`src/rtl/multiplier32_iter_pkg.sv`:
```
// -----------------------------------------------------------------------------
// multiplier32_iter_pkg
// Shared constants and types for the iterative 32x32 multiplier.
//   MSB_POS__MUL32_INOUT : MSB index of the command/result data words
//   MUL32_CHUNK_WIDTH    : multiplier bits consumed per BUSY step
//   MUL32_NUM_CHUNKS     : BUSY steps for a full 32-bit multiplier
//   Mul32State           : FSM state encoding (Idle, Busy)
// -----------------------------------------------------------------------------
package multiplier32_iter_pkg;

    localparam int MSB_POS__MUL32_INOUT = 31;
    localparam int MUL32_WIDTH          = MSB_POS__MUL32_INOUT + 1;
    localparam int MUL32_CHUNK_WIDTH    = 8;
    localparam int MUL32_NUM_CHUNKS     = 4;
    localparam int MUL32_CNT_WIDTH      = $clog2(MUL32_NUM_CHUNKS);

    typedef enum logic {
        Idle = 1'b0,
        Busy = 1'b1
    } Mul32State;

endpackage

```
`src/rtl/multiplier32_iter_if.sv`:
```
// -----------------------------------------------------------------------------
// mul32_if
// Command/response bundle between the CPU (master) and the multiplier (slave).
//   enable         : master -> slave, command strobe, sampled only in IDLE
//   x, y           : master -> slave, unsigned operands
//   can_accept_cmd : slave -> master, high while the multiplier is IDLE
//   data_ready     : slave -> master, one-cycle strobe, prod valid with it
//   prod           : slave -> master, low 32 bits of x*y, held until next result
// Handshake: a command transfers on a rising edge where enable=1 and
// can_accept_cmd=1; enable at any other edge is dropped, never queued. The
// result has no backpressure: data_ready is a single-cycle pulse.
// -----------------------------------------------------------------------------
interface mul32_if;
    import multiplier32_iter_pkg::*;

    logic                          enable;
    logic [MSB_POS__MUL32_INOUT:0] x;
    logic [MSB_POS__MUL32_INOUT:0] y;
    logic                          can_accept_cmd;
    logic                          data_ready;
    logic [MSB_POS__MUL32_INOUT:0] prod;

    modport master (
        output enable, x, y,
        input  can_accept_cmd, data_ready, prod
    );

    modport slave (
        input  enable, x, y,
        output can_accept_cmd, data_ready, prod
    );

endinterface

```
`src/rtl/multiplier32_iter_chunk_step.sv`:
```
// -----------------------------------------------------------------------------
// mul32_chunk_step
// One combinational shift-and-add step: folds the low chunk of the multiplier
// into the accumulator and shifts both operands for the next step.
//   acc_i / acc_o       : running partial product (mod 2^32)
//   mcand_i / mcand_o   : multiplicand, shifted left one chunk per step
//   mplier_i / mplier_o : multiplier, shifted right one chunk per step
// -----------------------------------------------------------------------------
module mul32_chunk_step
    import multiplier32_iter_pkg::*;
(
    input  logic [MUL32_WIDTH-1:0] acc_i,
    input  logic [MUL32_WIDTH-1:0] mcand_i,
    input  logic [MUL32_WIDTH-1:0] mplier_i,
    output logic [MUL32_WIDTH-1:0] acc_o,
    output logic [MUL32_WIDTH-1:0] mcand_o,
    output logic [MUL32_WIDTH-1:0] mplier_o
);

    logic [MUL32_CHUNK_WIDTH-1:0] chunk;
    logic [MUL32_WIDTH-1:0]       partial;

    assign chunk = mplier_i[MUL32_CHUNK_WIDTH-1:0];

    // 32-bit context keeps only the low word of the 32x8 product, which is all
    // the final result needs.
    assign partial  = mcand_i * MUL32_WIDTH'(chunk);
    assign acc_o    = acc_i + partial;
    assign mcand_o  = mcand_i << MUL32_CHUNK_WIDTH;
    assign mplier_o = mplier_i >> MUL32_CHUNK_WIDTH;

endmodule

```
`src/rtl/multiplier32_iter.sv`:
```
// -----------------------------------------------------------------------------
// multiplier32_iter
// Iterative 32x32 -> 32 multiplier, 8 multiplier bits per cycle.
//   clk     : rising-edge clock
//   rst     : asynchronous active-high reset
//   mul_bus : mul32_if.slave command/response bundle
//   state_o : current FSM state (debug visibility)
// Accept at edge E, BUSY steps at E+1..E+4, data_ready in the cycle after the
// last step. Optional macro MUL32_EARLY_EXIT_EN: finish as soon as the
// remaining multiplier bits are all zero (latency 1..4).
// -----------------------------------------------------------------------------
module multiplier32_iter
    import multiplier32_iter_pkg::*;
(
    input  logic      clk,
    input  logic      rst,
    mul32_if.slave    mul_bus,
    output Mul32State state_o
);

    Mul32State                  state_q;
    logic [MUL32_WIDTH-1:0]     acc_q;
    logic [MUL32_WIDTH-1:0]     mcand_q;
    logic [MUL32_WIDTH-1:0]     mplier_q;
    logic [MUL32_WIDTH-1:0]     prod_q;
    logic [MUL32_CNT_WIDTH-1:0] cnt_q;
    logic                       data_ready_q;

    logic [MUL32_WIDTH-1:0]     acc_d;
    logic [MUL32_WIDTH-1:0]     mcand_d;
    logic [MUL32_WIDTH-1:0]     mplier_d;
    logic                       last_step_d;

    mul32_chunk_step u_step (
        .acc_i    (acc_q),
        .mcand_i  (mcand_q),
        .mplier_i (mplier_q),
        .acc_o    (acc_d),
        .mcand_o  (mcand_d),
        .mplier_o (mplier_d)
    );

    // Decides whether the step taken at the coming edge is the final one.
    always_comb begin
        last_step_d = (cnt_q == MUL32_CNT_WIDTH'(MUL32_NUM_CHUNKS - 1));
`ifdef MUL32_EARLY_EXIT_EN
        // No multiplier bits left means every further partial product is zero.
        if (mplier_d == '0) begin
            last_step_d = 1'b1;
        end
`endif
    end

    always_ff @(posedge clk or posedge rst) begin
        if (rst) begin
            state_q      <= Idle;
            acc_q        <= '0;
            mcand_q      <= '0;
            mplier_q     <= '0;
            prod_q       <= '0;
            cnt_q        <= '0;
            data_ready_q <= 1'b0;
        end else begin
            data_ready_q <= 1'b0;
            case (state_q)
                Idle: begin
                    if (mul_bus.enable) begin
                        mcand_q  <= mul_bus.x;
                        mplier_q <= mul_bus.y;
                        acc_q    <= '0;
                        cnt_q    <= '0;
                        state_q  <= Busy;
                    end
                end
                Busy: begin
                    acc_q    <= acc_d;
                    mcand_q  <= mcand_d;
                    mplier_q <= mplier_d;
                    cnt_q    <= cnt_q + MUL32_CNT_WIDTH'(1);
                    if (last_step_d) begin
                        prod_q       <= acc_d;
                        data_ready_q <= 1'b1;
                        state_q      <= Idle;
                    end
                end
                default: begin
                    state_q <= Idle;
                end
            endcase
        end
    end

    assign mul_bus.can_accept_cmd = (state_q == Idle);
    assign mul_bus.data_ready     = data_ready_q;
    assign mul_bus.prod           = prod_q;
    assign state_o                = state_q;

endmodule

```
`src/flat_wrapper.sv`:
```
// flat-port wrapper written by rule: the top's interface ports become plain ports
module multiplier32_iter_flat import multiplier32_iter_pkg::*;
  (clk, rst, state_o, mul_bus_enable, mul_bus_x, mul_bus_y, mul_bus_can_accept_cmd, mul_bus_data_ready, mul_bus_prod);
  mul32_if mul_bus_i ();
  input  logic clk;
  input  logic rst;
  output Mul32State state_o;
  input wire logic [$bits(mul_bus_i.enable)-1:0] mul_bus_enable;
  input wire logic [$bits(mul_bus_i.x)-1:0] mul_bus_x;
  input wire logic [$bits(mul_bus_i.y)-1:0] mul_bus_y;
  output wire logic [$bits(mul_bus_i.can_accept_cmd)-1:0] mul_bus_can_accept_cmd;
  output wire logic [$bits(mul_bus_i.data_ready)-1:0] mul_bus_data_ready;
  output wire logic [$bits(mul_bus_i.prod)-1:0] mul_bus_prod;
  assign mul_bus_i.enable = mul_bus_enable;
  assign mul_bus_i.x = mul_bus_x;
  assign mul_bus_i.y = mul_bus_y;
  assign mul_bus_can_accept_cmd = mul_bus_i.can_accept_cmd;
  assign mul_bus_data_ready = mul_bus_i.data_ready;
  assign mul_bus_prod = mul_bus_i.prod;
  multiplier32_iter u_core (.clk(clk), .rst(rst), .mul_bus(mul_bus_i), .state_o(state_o));
endmodule
```
`config.mk`:
```
export PLATFORM = asap7
export DESIGN_NAME = multiplier32_iter_flat
export DESIGN_NICKNAME = d
export VERILOG_FILES = /design/src/rtl/multiplier32_iter_pkg.sv /design/src/rtl/multiplier32_iter_if.sv /design/src/rtl/multiplier32_iter_chunk_step.sv /design/src/rtl/multiplier32_iter.sv /design/src/flat_wrapper.sv
export SDC_FILE = /design/constraint.sdc
export NUM_CORES = 1
export LEC_CHECK = 0
export BUFFER_PORTS_ARGS = -buffer_cell BUFx2_ASAP7_75t_R
export CORE_MARGIN = 2
export CORE_UTILIZATION = 40
export CORNER = BC
export CTS_BUF_LIST = BUFx16f_ASAP7_75t_R
export DETAILED_ROUTE_END_ITERATION = 12
export SLEW_MARGIN = 20
export SYNTH_ARGS = -nofsm -noshare
export SYNTH_HDL_FRONTEND = slang
export SYNTH_SLANG_ARGS = --single-unit
export TNS_END_PERCENT = 10
```
`constraint.sdc`:
```
# times in ps, capacitances in fF
create_clock -name clk -period 1160 [get_ports clk]
set_input_delay 232 -clock clk [delete_from_list [all_inputs] [get_ports clk]]
set_output_delay 232 -clock clk [all_outputs]
set_load 3 [all_outputs]
```
After elaboration in Yosys (flattened, before gate mapping)
Cells that the tools add are included.

word-level totals
  bits in registers = 132
  input bits = 67
  output and inout bits = 35

cells by class
  add/sub/neg operators = 2
  multiply operators = 1
  equal/unequal tests = 2
  muxes and demuxes = 13
  bitwise operators = 1
  reduce and logical (&&, ||, !) cells = 1

operators by type and width
  cell                                                            count
  32-bit case mux with 2 select lines                             3
  32-bit two-way mux                                              3
  32-bit adder                                                    1
  32-bit by 8-bit multiplier with 32-bit output                   1
  1-bit two-way mux                                               4
  2-bit case mux with 2 select lines                              1
  2-bit by 1-bit adder with 2-bit output (second input constant)  1
  2-bit == test (second input constant)                           1
  2-bit two-way mux                                               1
  2-bit inequality test (second input constant)                   1
  1-bit case mux with 2 select lines                              1
  2-bit AND reduction                                             1
  1-bit NOT                                                       1

Logic depth before layout (Yosys ltp)
Gate-level depths: netlist (run 1).

  depth after elaboration = 3
  mapped depth = 20
  depth with buffers taken out = 17

Hierarchy
From an unflattened synthesis (run 1), not the netlist that was laid out.

second synthesis, totals
  cells, all modules = 1,720
  area total of the unflattened synthesis = 201.933 µm²

modules (own cells, without submodules)
  module             times used  cells an instance  area an instance (µm²)
  mul32_chunk_step   1           1,018              107.615
  multiplier32_iter  1           702                94.318

Least setup slack after synthesis (run 1)
No wires, ideal clock.

  kind = reg2reg
  start = register u_core.mplier_q[1]
  end = register u_core.prod_q[28] (netlist: u_core.mul_bus.prod[28])
  setup time = 14.8 ps
  data arrival time = 526.7 ps
  setup slack = 618.5 ps
  stages on the path, launching flop included = 19
  period minus slack after synthesis = 541.5 ps
  cell sequence = DFFASRHQNx1 BUFx2 BUFx2 BUFx2 OR2x2 FAx1 FAx1 XOR2x2 FAx1 INVx1 FAx1 AOI21x1 OA211x2 AO21x1 AO211x2 AND4x2 OR5x1 OA21x2 OA211x2

between the ends
  word-level cells in the longest chain between the ends = 2

ends and longest elaborated chain
  element                                        RTL line                            source
  from (decl)                                    multiplier32_iter.sv:24             logic [MUL32_WIDTH-1:0] mplier_q;
  from (signal assigned)                         multiplier32_iter.sv:69             mplier_q <= mul_bus.y;
  from (signal assigned)                         multiplier32_iter.sv:78             mplier_q <= mplier_d;
  32-bit by 8-bit multiplier with 32-bit output  multiplier32_iter_chunk_step.sv:27  assign partial = mcand_i * MUL32_WIDTH'(chunk);
  32-bit adder                                   multiplier32_iter_chunk_step.sv:28  assign acc_o = acc_i + partial;
  to (signal assigned)                           multiplier32_iter.sv:60             prod_q <= '0;
  to (signal assigned)                           multiplier32_iter.sv:81             prod_q <= acc_d;
  to (decl)                                      multiplier32_iter.sv:25             logic [MUL32_WIDTH-1:0] prod_q;

No other way between the ends.
A chain may end at the register's enable or synchronous reset.

Final worst setup path (run 1)
  start = register u_core.mplier_q[6]
  end = register u_core.prod_q[28] (netlist: u_core.mul_bus.prod[28])

Same word-level chain as after synthesis.

==> results of run 1 <==
==> final cells by class <==
type	instances	area, sq um
Multi-Input combinational cell	1022	128
Sequential cell	132	50.0
Clock buffer	17	5.45
Tap cell	162	4.72
Clock inverter	15	1.69
Fill cell	2488	268
Tie cell	132	5.77
Timing Repair Buffer	113	8.60
Inverter	261	11.5
==> synth_stat cells (26+ instances only) <==
library cell    n
OA211x2        72
OAI21x1        30
INVx1         261
AND2x2         26
NAND2x1       112
BUFx2          96
DFFASRHQNx1   132
XOR2x2         32
AOI21x1        59
NOR2x1        103
OR2x2         153
XNOR2x2        51
OA21x2         52
FAx1          183
==> worst register-to-register path, delay by kind of cell, from the launching register on <==
kind,cells,stage delay [ps]
compound gates,4,78
flops,1,115
simple gates,4,135
buf+inv,2,30
fa+ha+maj,4,212
xor+xnor,1,49
==> how the worst max path moves through the flow <==
| stage | startpoint | endpoint |
|---|---|---|
| floorplan | u_core.mplier_q[1]$_DFFE_PP0P_ | u_core.mul_bus.prod[28]$_DFFE_PP0P_ |
| global placement | u_core.mplier_q[6]$_DFFE_PP0P_ | u_core.mul_bus.prod[28]$_DFFE_PP0P_ |
| detailed placement | u_core.mplier_q[6]$_DFFE_PP0P_ | u_core.mul_bus.prod[28]$_DFFE_PP0P_ |
| CTS | u_core.mplier_q[6]$_DFFE_PP0P_ | u_core.mul_bus.prod[28]$_DFFE_PP0P_ |
| global route | u_core.mplier_q[6]$_DFFE_PP0P_ | u_core.mul_bus.prod[28]$_DFFE_PP0P_ |
| finish | u_core.mplier_q[6]$_DFFE_PP0P_ | u_core.mul_bus.prod[28]$_DFFE_PP0P_ |
==> sequential cells by signal, indices dropped and copies added, names as in the netlist <==
name / count
u_core.mul_bus.data_ready: 1
u_core.mcand_q: 32
u_core.cnt_q: 2
u_core.mul_bus.prod: 32
u_core.acc_q: 32
u_core.state_o: 1
u_core.mplier_q: 32
==> per-stage QoR <==
| step | hold slack, ps | cells | area, sq um | setup slack [ps] | util, % |
|---|---|---|---|---|---|
| after floorplan | 36.6 | 1645 | 202 | 619 | - |
| after CTS | 34.2 | 1854 | 215 | 534 | 44.6 |
| after detailed placement | 37.6 | 1822 | 208 | 536 | 43.1 |
| final | 33.9 | 1854 | 215 | 525 | 44.6 |
| after global placement | 37.1 | 1822 | 208 | 541 | 43.1 |
| after global routing | 35.6 | 1854 | 215 | 498 | 44.6 |
==> metal layers <==
layer  global-route usage [%]  part of all wire, %  vias up
M7                          0                    0        -
M6                          0                    0        0
M5                       1.84                  2.5        0
M4                       2.89                   11       60
M3                       14.4                   47      662
M2                       18.7                   39     7572
M1                          -                    -     4518
==> kinds of logic (layout without fill, tap and decap cells) <==
group | count (synthesis) | in the layout | share of synthesized area, %
AND/OR/NAND/NOR | 454 | 454 | 20.6
buffers and inverters | 359 | 406 | 9.50
AO/OA/AOI/OAI | 277 | 277 | 16.7
adder cells (fa/ha/maj) | 203 | 203 | 20.4
flip-flops | 132 | 132 | 25.5
XOR/XNOR | 88 | 88 | 7.23
other | 1 | 132 | 0.0223
==> metrics.cfg, run 1 <==
[run_status]
status=complete, no violations

[sta]
post-route-min-period_ps=635
maxSlewViolCount=0
hold_viol_final=0
fin_setup_tns_ps=0
fmax_mhz=1570
finalSetupViolCount=0
rsz0062_at_grt=no
maxSlewHeadroom_pct=31.1
fin_crit_sh_pct=54.8
tightest_slew_ps=221
skew_ps=9.18

[floorplan]
die_h_microns=26.1
ios=102
die_x_microns=26.1
dieArea_sq_um=684
start_util_pct=40.6
rows=81
core-area_sq_um=483

[min_path]
min-delay-start=u_core.mplier_q[9]$_DFFE_PP0P_
min_to=u_core.mplier_q[1]$_DFFE_PP0P_
min_path_cells=1
hold_path.class=register to register

[placed_design]
portBuffers=101
gp_congestion=0.585
dp_hpwl_mm=3.17

[critical_path]
path_cells=OR2x2, FAx1, FAx1, INVx1, FAx1, INVx1, FAx1, XOR2x2, AND4x1, OA211x2, AO211x2, AND4x2, OR5x1, OA21x2, OA211x2
cp_data_required_time_ps=1192
r2r_start=u_core.mplier_q[6]$_DFFE_PP0P_
reg2reg_setup_slack_ps=525
crit_family=adder cells
rr_worst_depth=15
r2r-end=u_core.mul_bus.prod[28]$_DFFE_PP0P_
path_depth=15
cp.arrival_ps=667
cpMostUsedCell=FAx1
crit_slowest_cell=DFFASRHQNx1
worstPathMaxFanout=27
cpPeakStageDelay_ps=115
path_class=register to register
path_buf_inv=2
endpoint_kind=register
cp-start-kind=register

[drt]
viasPerCell=6.91
wirelength_mm=4.16
wl_per_cell_microns=2.24
routed-wl-m3_mm=1.97
drc_errors=0
dr.pass1.iters=5
wl_m2_mm=1.64
drtIter0Drc=418
route.m4.wl_microns=446
vias=12800
ant_nets=0

[cts]
cts.path.max_buffers=2
h-tree-depth=4
ctsResizeCount=0
path_clk_slew_ps=10
cts_tree=built
insertion_delay_ps=54
cts_buffers=17
cts_root_buf=BUFx16f
cts_sinks=132
cts_setup_buffers=0
holdBufCountCts=0

[yosys]
yosysTopAreaCellShare_pct=25.5
synth_flop_cell=DFFASRHQNx1
ys_ff_latch=132
synth-async-reset-ratio_pct=100
avgSynthCellArea_sq_um=0.130
synthCells=1514
synth_cell_types=45
syn-cell-area_sq_um=196
yosysSeqAreaShare_pct=25.5
yosys.area.top_type=DFFASRHQNx1
synthTopCellsByArea=DFFASRHQNx1 26%, FAx1 19%, OR2x2 6.8%
yosysWarnings=1

[flow_run]
maxCapViolCount=0

[layout]
final_net_count=1929
mostFrequentLayoutCells=261 x INVx1, 183 x FAx1, 153 x OR2x2
final_common_cell=INVx1
drive_gt1_share_pct=34.1
area_delta_synth_final_pct=9.70
antennaDiodeCount=0

[global_routing]
grt_max_degree=80
grt_pass1_vias=12200
track_usage_pct=7.67
grt_first_pass_wirelength_mm=6.67
overflow=0

Power of run 1 is not shown: default switching activity piles up to over one toggle a cycle in this logic, so the estimate is an artifact.
==> run 2: changes to the inputs <==
ABC_AREA = 1   (was not set)
clock period = 666 ps   (was 1160 ps; I/O delays follow)
==> metrics.cfg, run 2 <==
[yosys]
synth_flop_cell=DFFASRHQNx1  ; unchanged
yosys.area.top_type=DFFASRHQNx1  ; unchanged
yosysSeqAreaShare_pct=26.6  ; was 25.5%
ys_ff_latch=132  ; unchanged
yosysWarnings=1  ; unchanged
avgSynthCellArea_sq_um=0.127  ; was 0.130 sq um
syn-cell-area_sq_um=188  ; was 196 sq um
synth_cell_types=34  ; was 45
synthTopCellsByArea=DFFASRHQNx1 27%, FAx1 20%, NOR2x1 8.1%  ; was DFFASRHQNx1 26%, FAx1 19%, OR2x2 6.8%
synthCells=1483  ; was 1514
synth-async-reset-ratio_pct=100  ; unchanged
yosysTopAreaCellShare_pct=26.6  ; was 25.5%
synth.most_common_cell=INVx1  ; unchanged
ys_top_cells_by_count=337 x INVx1, 183 x FAx1, 174 x NOR2x1, 159 x NAND2x1, 132 x DFFASRHQNx1  ; was 261 x INVx1, 183 x FAx1, 153 x OR2x2, 132 x DFFASRHQNx1, 112 x NAND2x1

[sta]
tightest_slew_ps=175  ; was 221 ps
rsz0062_at_grt=no  ; unchanged
maxSlewHeadroom_pct=45.2  ; was 31.1%
setup_slack_ps=79.7  ; was 525 ps
maxSlewViolCount=0  ; unchanged
post-route-min-period_ps=586  ; was 635 ps
fmax_mhz=1710  ; was 1570 MHz
fin_crit_sh_pct=88.0  ; was 54.8%
skew_ps=7.14  ; was 9.18 ps
hold_viol_final=0  ; unchanged
fin_setup_tns_ps=0  ; unchanged
finalSetupViolCount=0  ; unchanged

[critical_path]
path_cells=INVx5, NAND2x1, FAx1, FAx1, INVx1, FAx1, INVx1, FAx1, NAND2x1, OAI21x1, OAI21x1, AOI21x1, OAI21x1, AOI21x1, XNOR2x1, NOR2x1, AO21x2  ; was OR2x2, FAx1, FAx1, INVx1, FAx1, INVx1, FAx1, XOR2x2, AND4x1, OA211x2, AO211x2, AND4x2, OR5x1, OA21x2, OA211x2
path_buf_inv=3  ; was 2
rr_worst_depth=17  ; was 15
cp-start-kind=register  ; unchanged
worstPathMaxFanout=27  ; unchanged
cp_data_required_time_ps=699  ; was 1192 ps
cpMostUsedCell=FAx1  ; unchanged
path_depth=17  ; was 15
crit_slowest_cell=FAx1  ; was DFFASRHQNx1
crit_family=adder cells  ; unchanged
endpoint_kind=register  ; unchanged
cp.arrival_ps=619  ; was 667 ps
cpPeakStageDelay_ps=77  ; was 115 ps
path_class=register to register  ; unchanged

[min_path]
hold_path.class=register to register  ; unchanged
min_path_cells=1  ; unchanged

[drt]
dr.pass1.iters=4  ; was 5
ant_nets=0  ; unchanged
wl_per_cell_microns=2.27  ; was 2.24 microns
viasPerCell=6.68  ; was 6.91
wirelength_mm=4.21  ; was 4.16 mm
drc_errors=0  ; unchanged
vias=12400  ; was 12800
drtIter0Drc=280  ; was 418

[floorplan]
start_util_pct=40.8  ; was 40.6%
core-area_sq_um=461  ; was 483 sq um
dieArea_sq_um=659  ; was 684 sq um
die_x_microns=25.7  ; was 26.1 microns
rows=79  ; was 81
ios=102  ; unchanged
die_h_microns=25.7  ; was 26.1 microns

[cts]
holdBufCountCts=0  ; unchanged
cts_setup_buffers=0  ; unchanged
path_clk_slew_ps=11  ; was 10 ps
cts.path.max_buffers=2  ; unchanged
cts_tree=built  ; unchanged
ctsResizeCount=0  ; unchanged
cts_sinks=132  ; unchanged
insertion_delay_ps=53  ; was 54 ps
cts_buffers=17  ; unchanged
h-tree-depth=4  ; unchanged
cts_root_buf=BUFx16f  ; unchanged

[placed_design]
gp_congestion=0.600  ; was 0.585
dp_slack_ps=98.5  ; was 536 ps
dp_hpwl_mm=3.44  ; was 3.17 mm
portBuffers=101  ; unchanged
dpl_cell_area_sq_um=202  ; was 208 sq um

[run_status]
status=complete, no violations  ; unchanged

[layout]
antennaDiodeCount=0  ; unchanged
drive_gt1_share_pct=18.0  ; was 34.1%
final_net_count=1935  ; was 1929
area_delta_synth_final_pct=11.5  ; was 9.70%
mostFrequentLayoutCells=337 x INVx1, 183 x FAx1, 174 x NOR2x1  ; was 261 x INVx1, 183 x FAx1, 153 x OR2x2
final_area_sq_um=210  ; was 215 sq um
final_common_cell=INVx1  ; unchanged

[flow_run]
maxCapViolCount=0  ; unchanged

[global_routing]
overflow=0  ; unchanged
grt_pass1_vias=11700  ; was 12200
grt_max_degree=84  ; was 80
track_usage_pct=7.89  ; was 7.67%
grt_first_pass_wirelength_mm=6.62  ; was 6.67 mm

-- run 2: cell types whose count changed after synthesis, moves of 46 or more --
cell	delta
AO21x1	+75
OR2x2	-141
NAND2x1	+47
AO22x1	+63
NOR2x1	+71
OA21x2	-47
OA211x2	-72
BUFx2	-46
INVx1	+76
-- run 2: worst paths after layout --
kind | start | end | slack [ps]
worst max-delay path | u_core.mplier_q[1]$_DFFE_PP0P_ | u_core.mul_bus.prod[19]$_DFFE_PP0P_ | 80
worst min-delay path | u_core.acc_q[15]$_DFFE_PP0P_ | u_core.acc_q[15]$_DFFE_PP0P_ | 40
worst max register to register | u_core.mplier_q[1]$_DFFE_PP0P_ | u_core.mul_bus.prod[19]$_DFFE_PP0P_ | 80
worst min register to register | u_core.acc_q[15]$_DFFE_PP0P_ | u_core.acc_q[15]$_DFFE_PP0P_ | 40
max in group asynchronous | rst | u_core.mul_bus.prod[8]$_DFFE_PP0P_ | 473
min in group asynchronous | rst | u_core.acc_q[26]$_DFFE_PP0P_ | 99
-- run 2: kinds of logic after synthesis --
logic type      after synthesis  synth area share (%)
buf+inv                     411                  11.0
simple gates                402                  19.3
compound gates              269                  15.9
fa+ha+maj                   186                  20.1
flops                       132                  26.6
xor+xnor                     82                  7.10
other cells                   1                0.0233
-- run 2: routing by layer --
layer | global-route usage, % | up-vias | wire, microns
M5 | 1.54 | 0 | 102
M4 | 2.77 | 99 | 421
M1 | - | 4305 | -
M3 | 15.8 | 724 | 2150
M6 | 0 | 0 | 0
M7 | 0 | - | 0
M2 | 18.3 | 7273 | 1540
-- run 2: per-stage QoR --
step	cells	hold slack [ps]	util [%]
2_1_floorplan	1614	38.0	-
3_3_place_gp	1824	39.1	43.8
3_5_place_dp	1824	39.1	43.8
4_1_cts	1856	39.7	45.5
5_1_grt	1856	40.3	45.5
6_report	1856	39.6	45.5
-- run 2: area by class of cell --
class,count,area (sq um)
tie cells,132,5.77
flip-flops and latches,132,50.0
clock buffers,17,5.45
repair buffers,116,8.85
clock inverters,15,2.16
fillers,2381,251
multi-input cells,939,117
inverters,347,15.4
well taps,158,4.61
Power of run 2 is left out for the same reason.
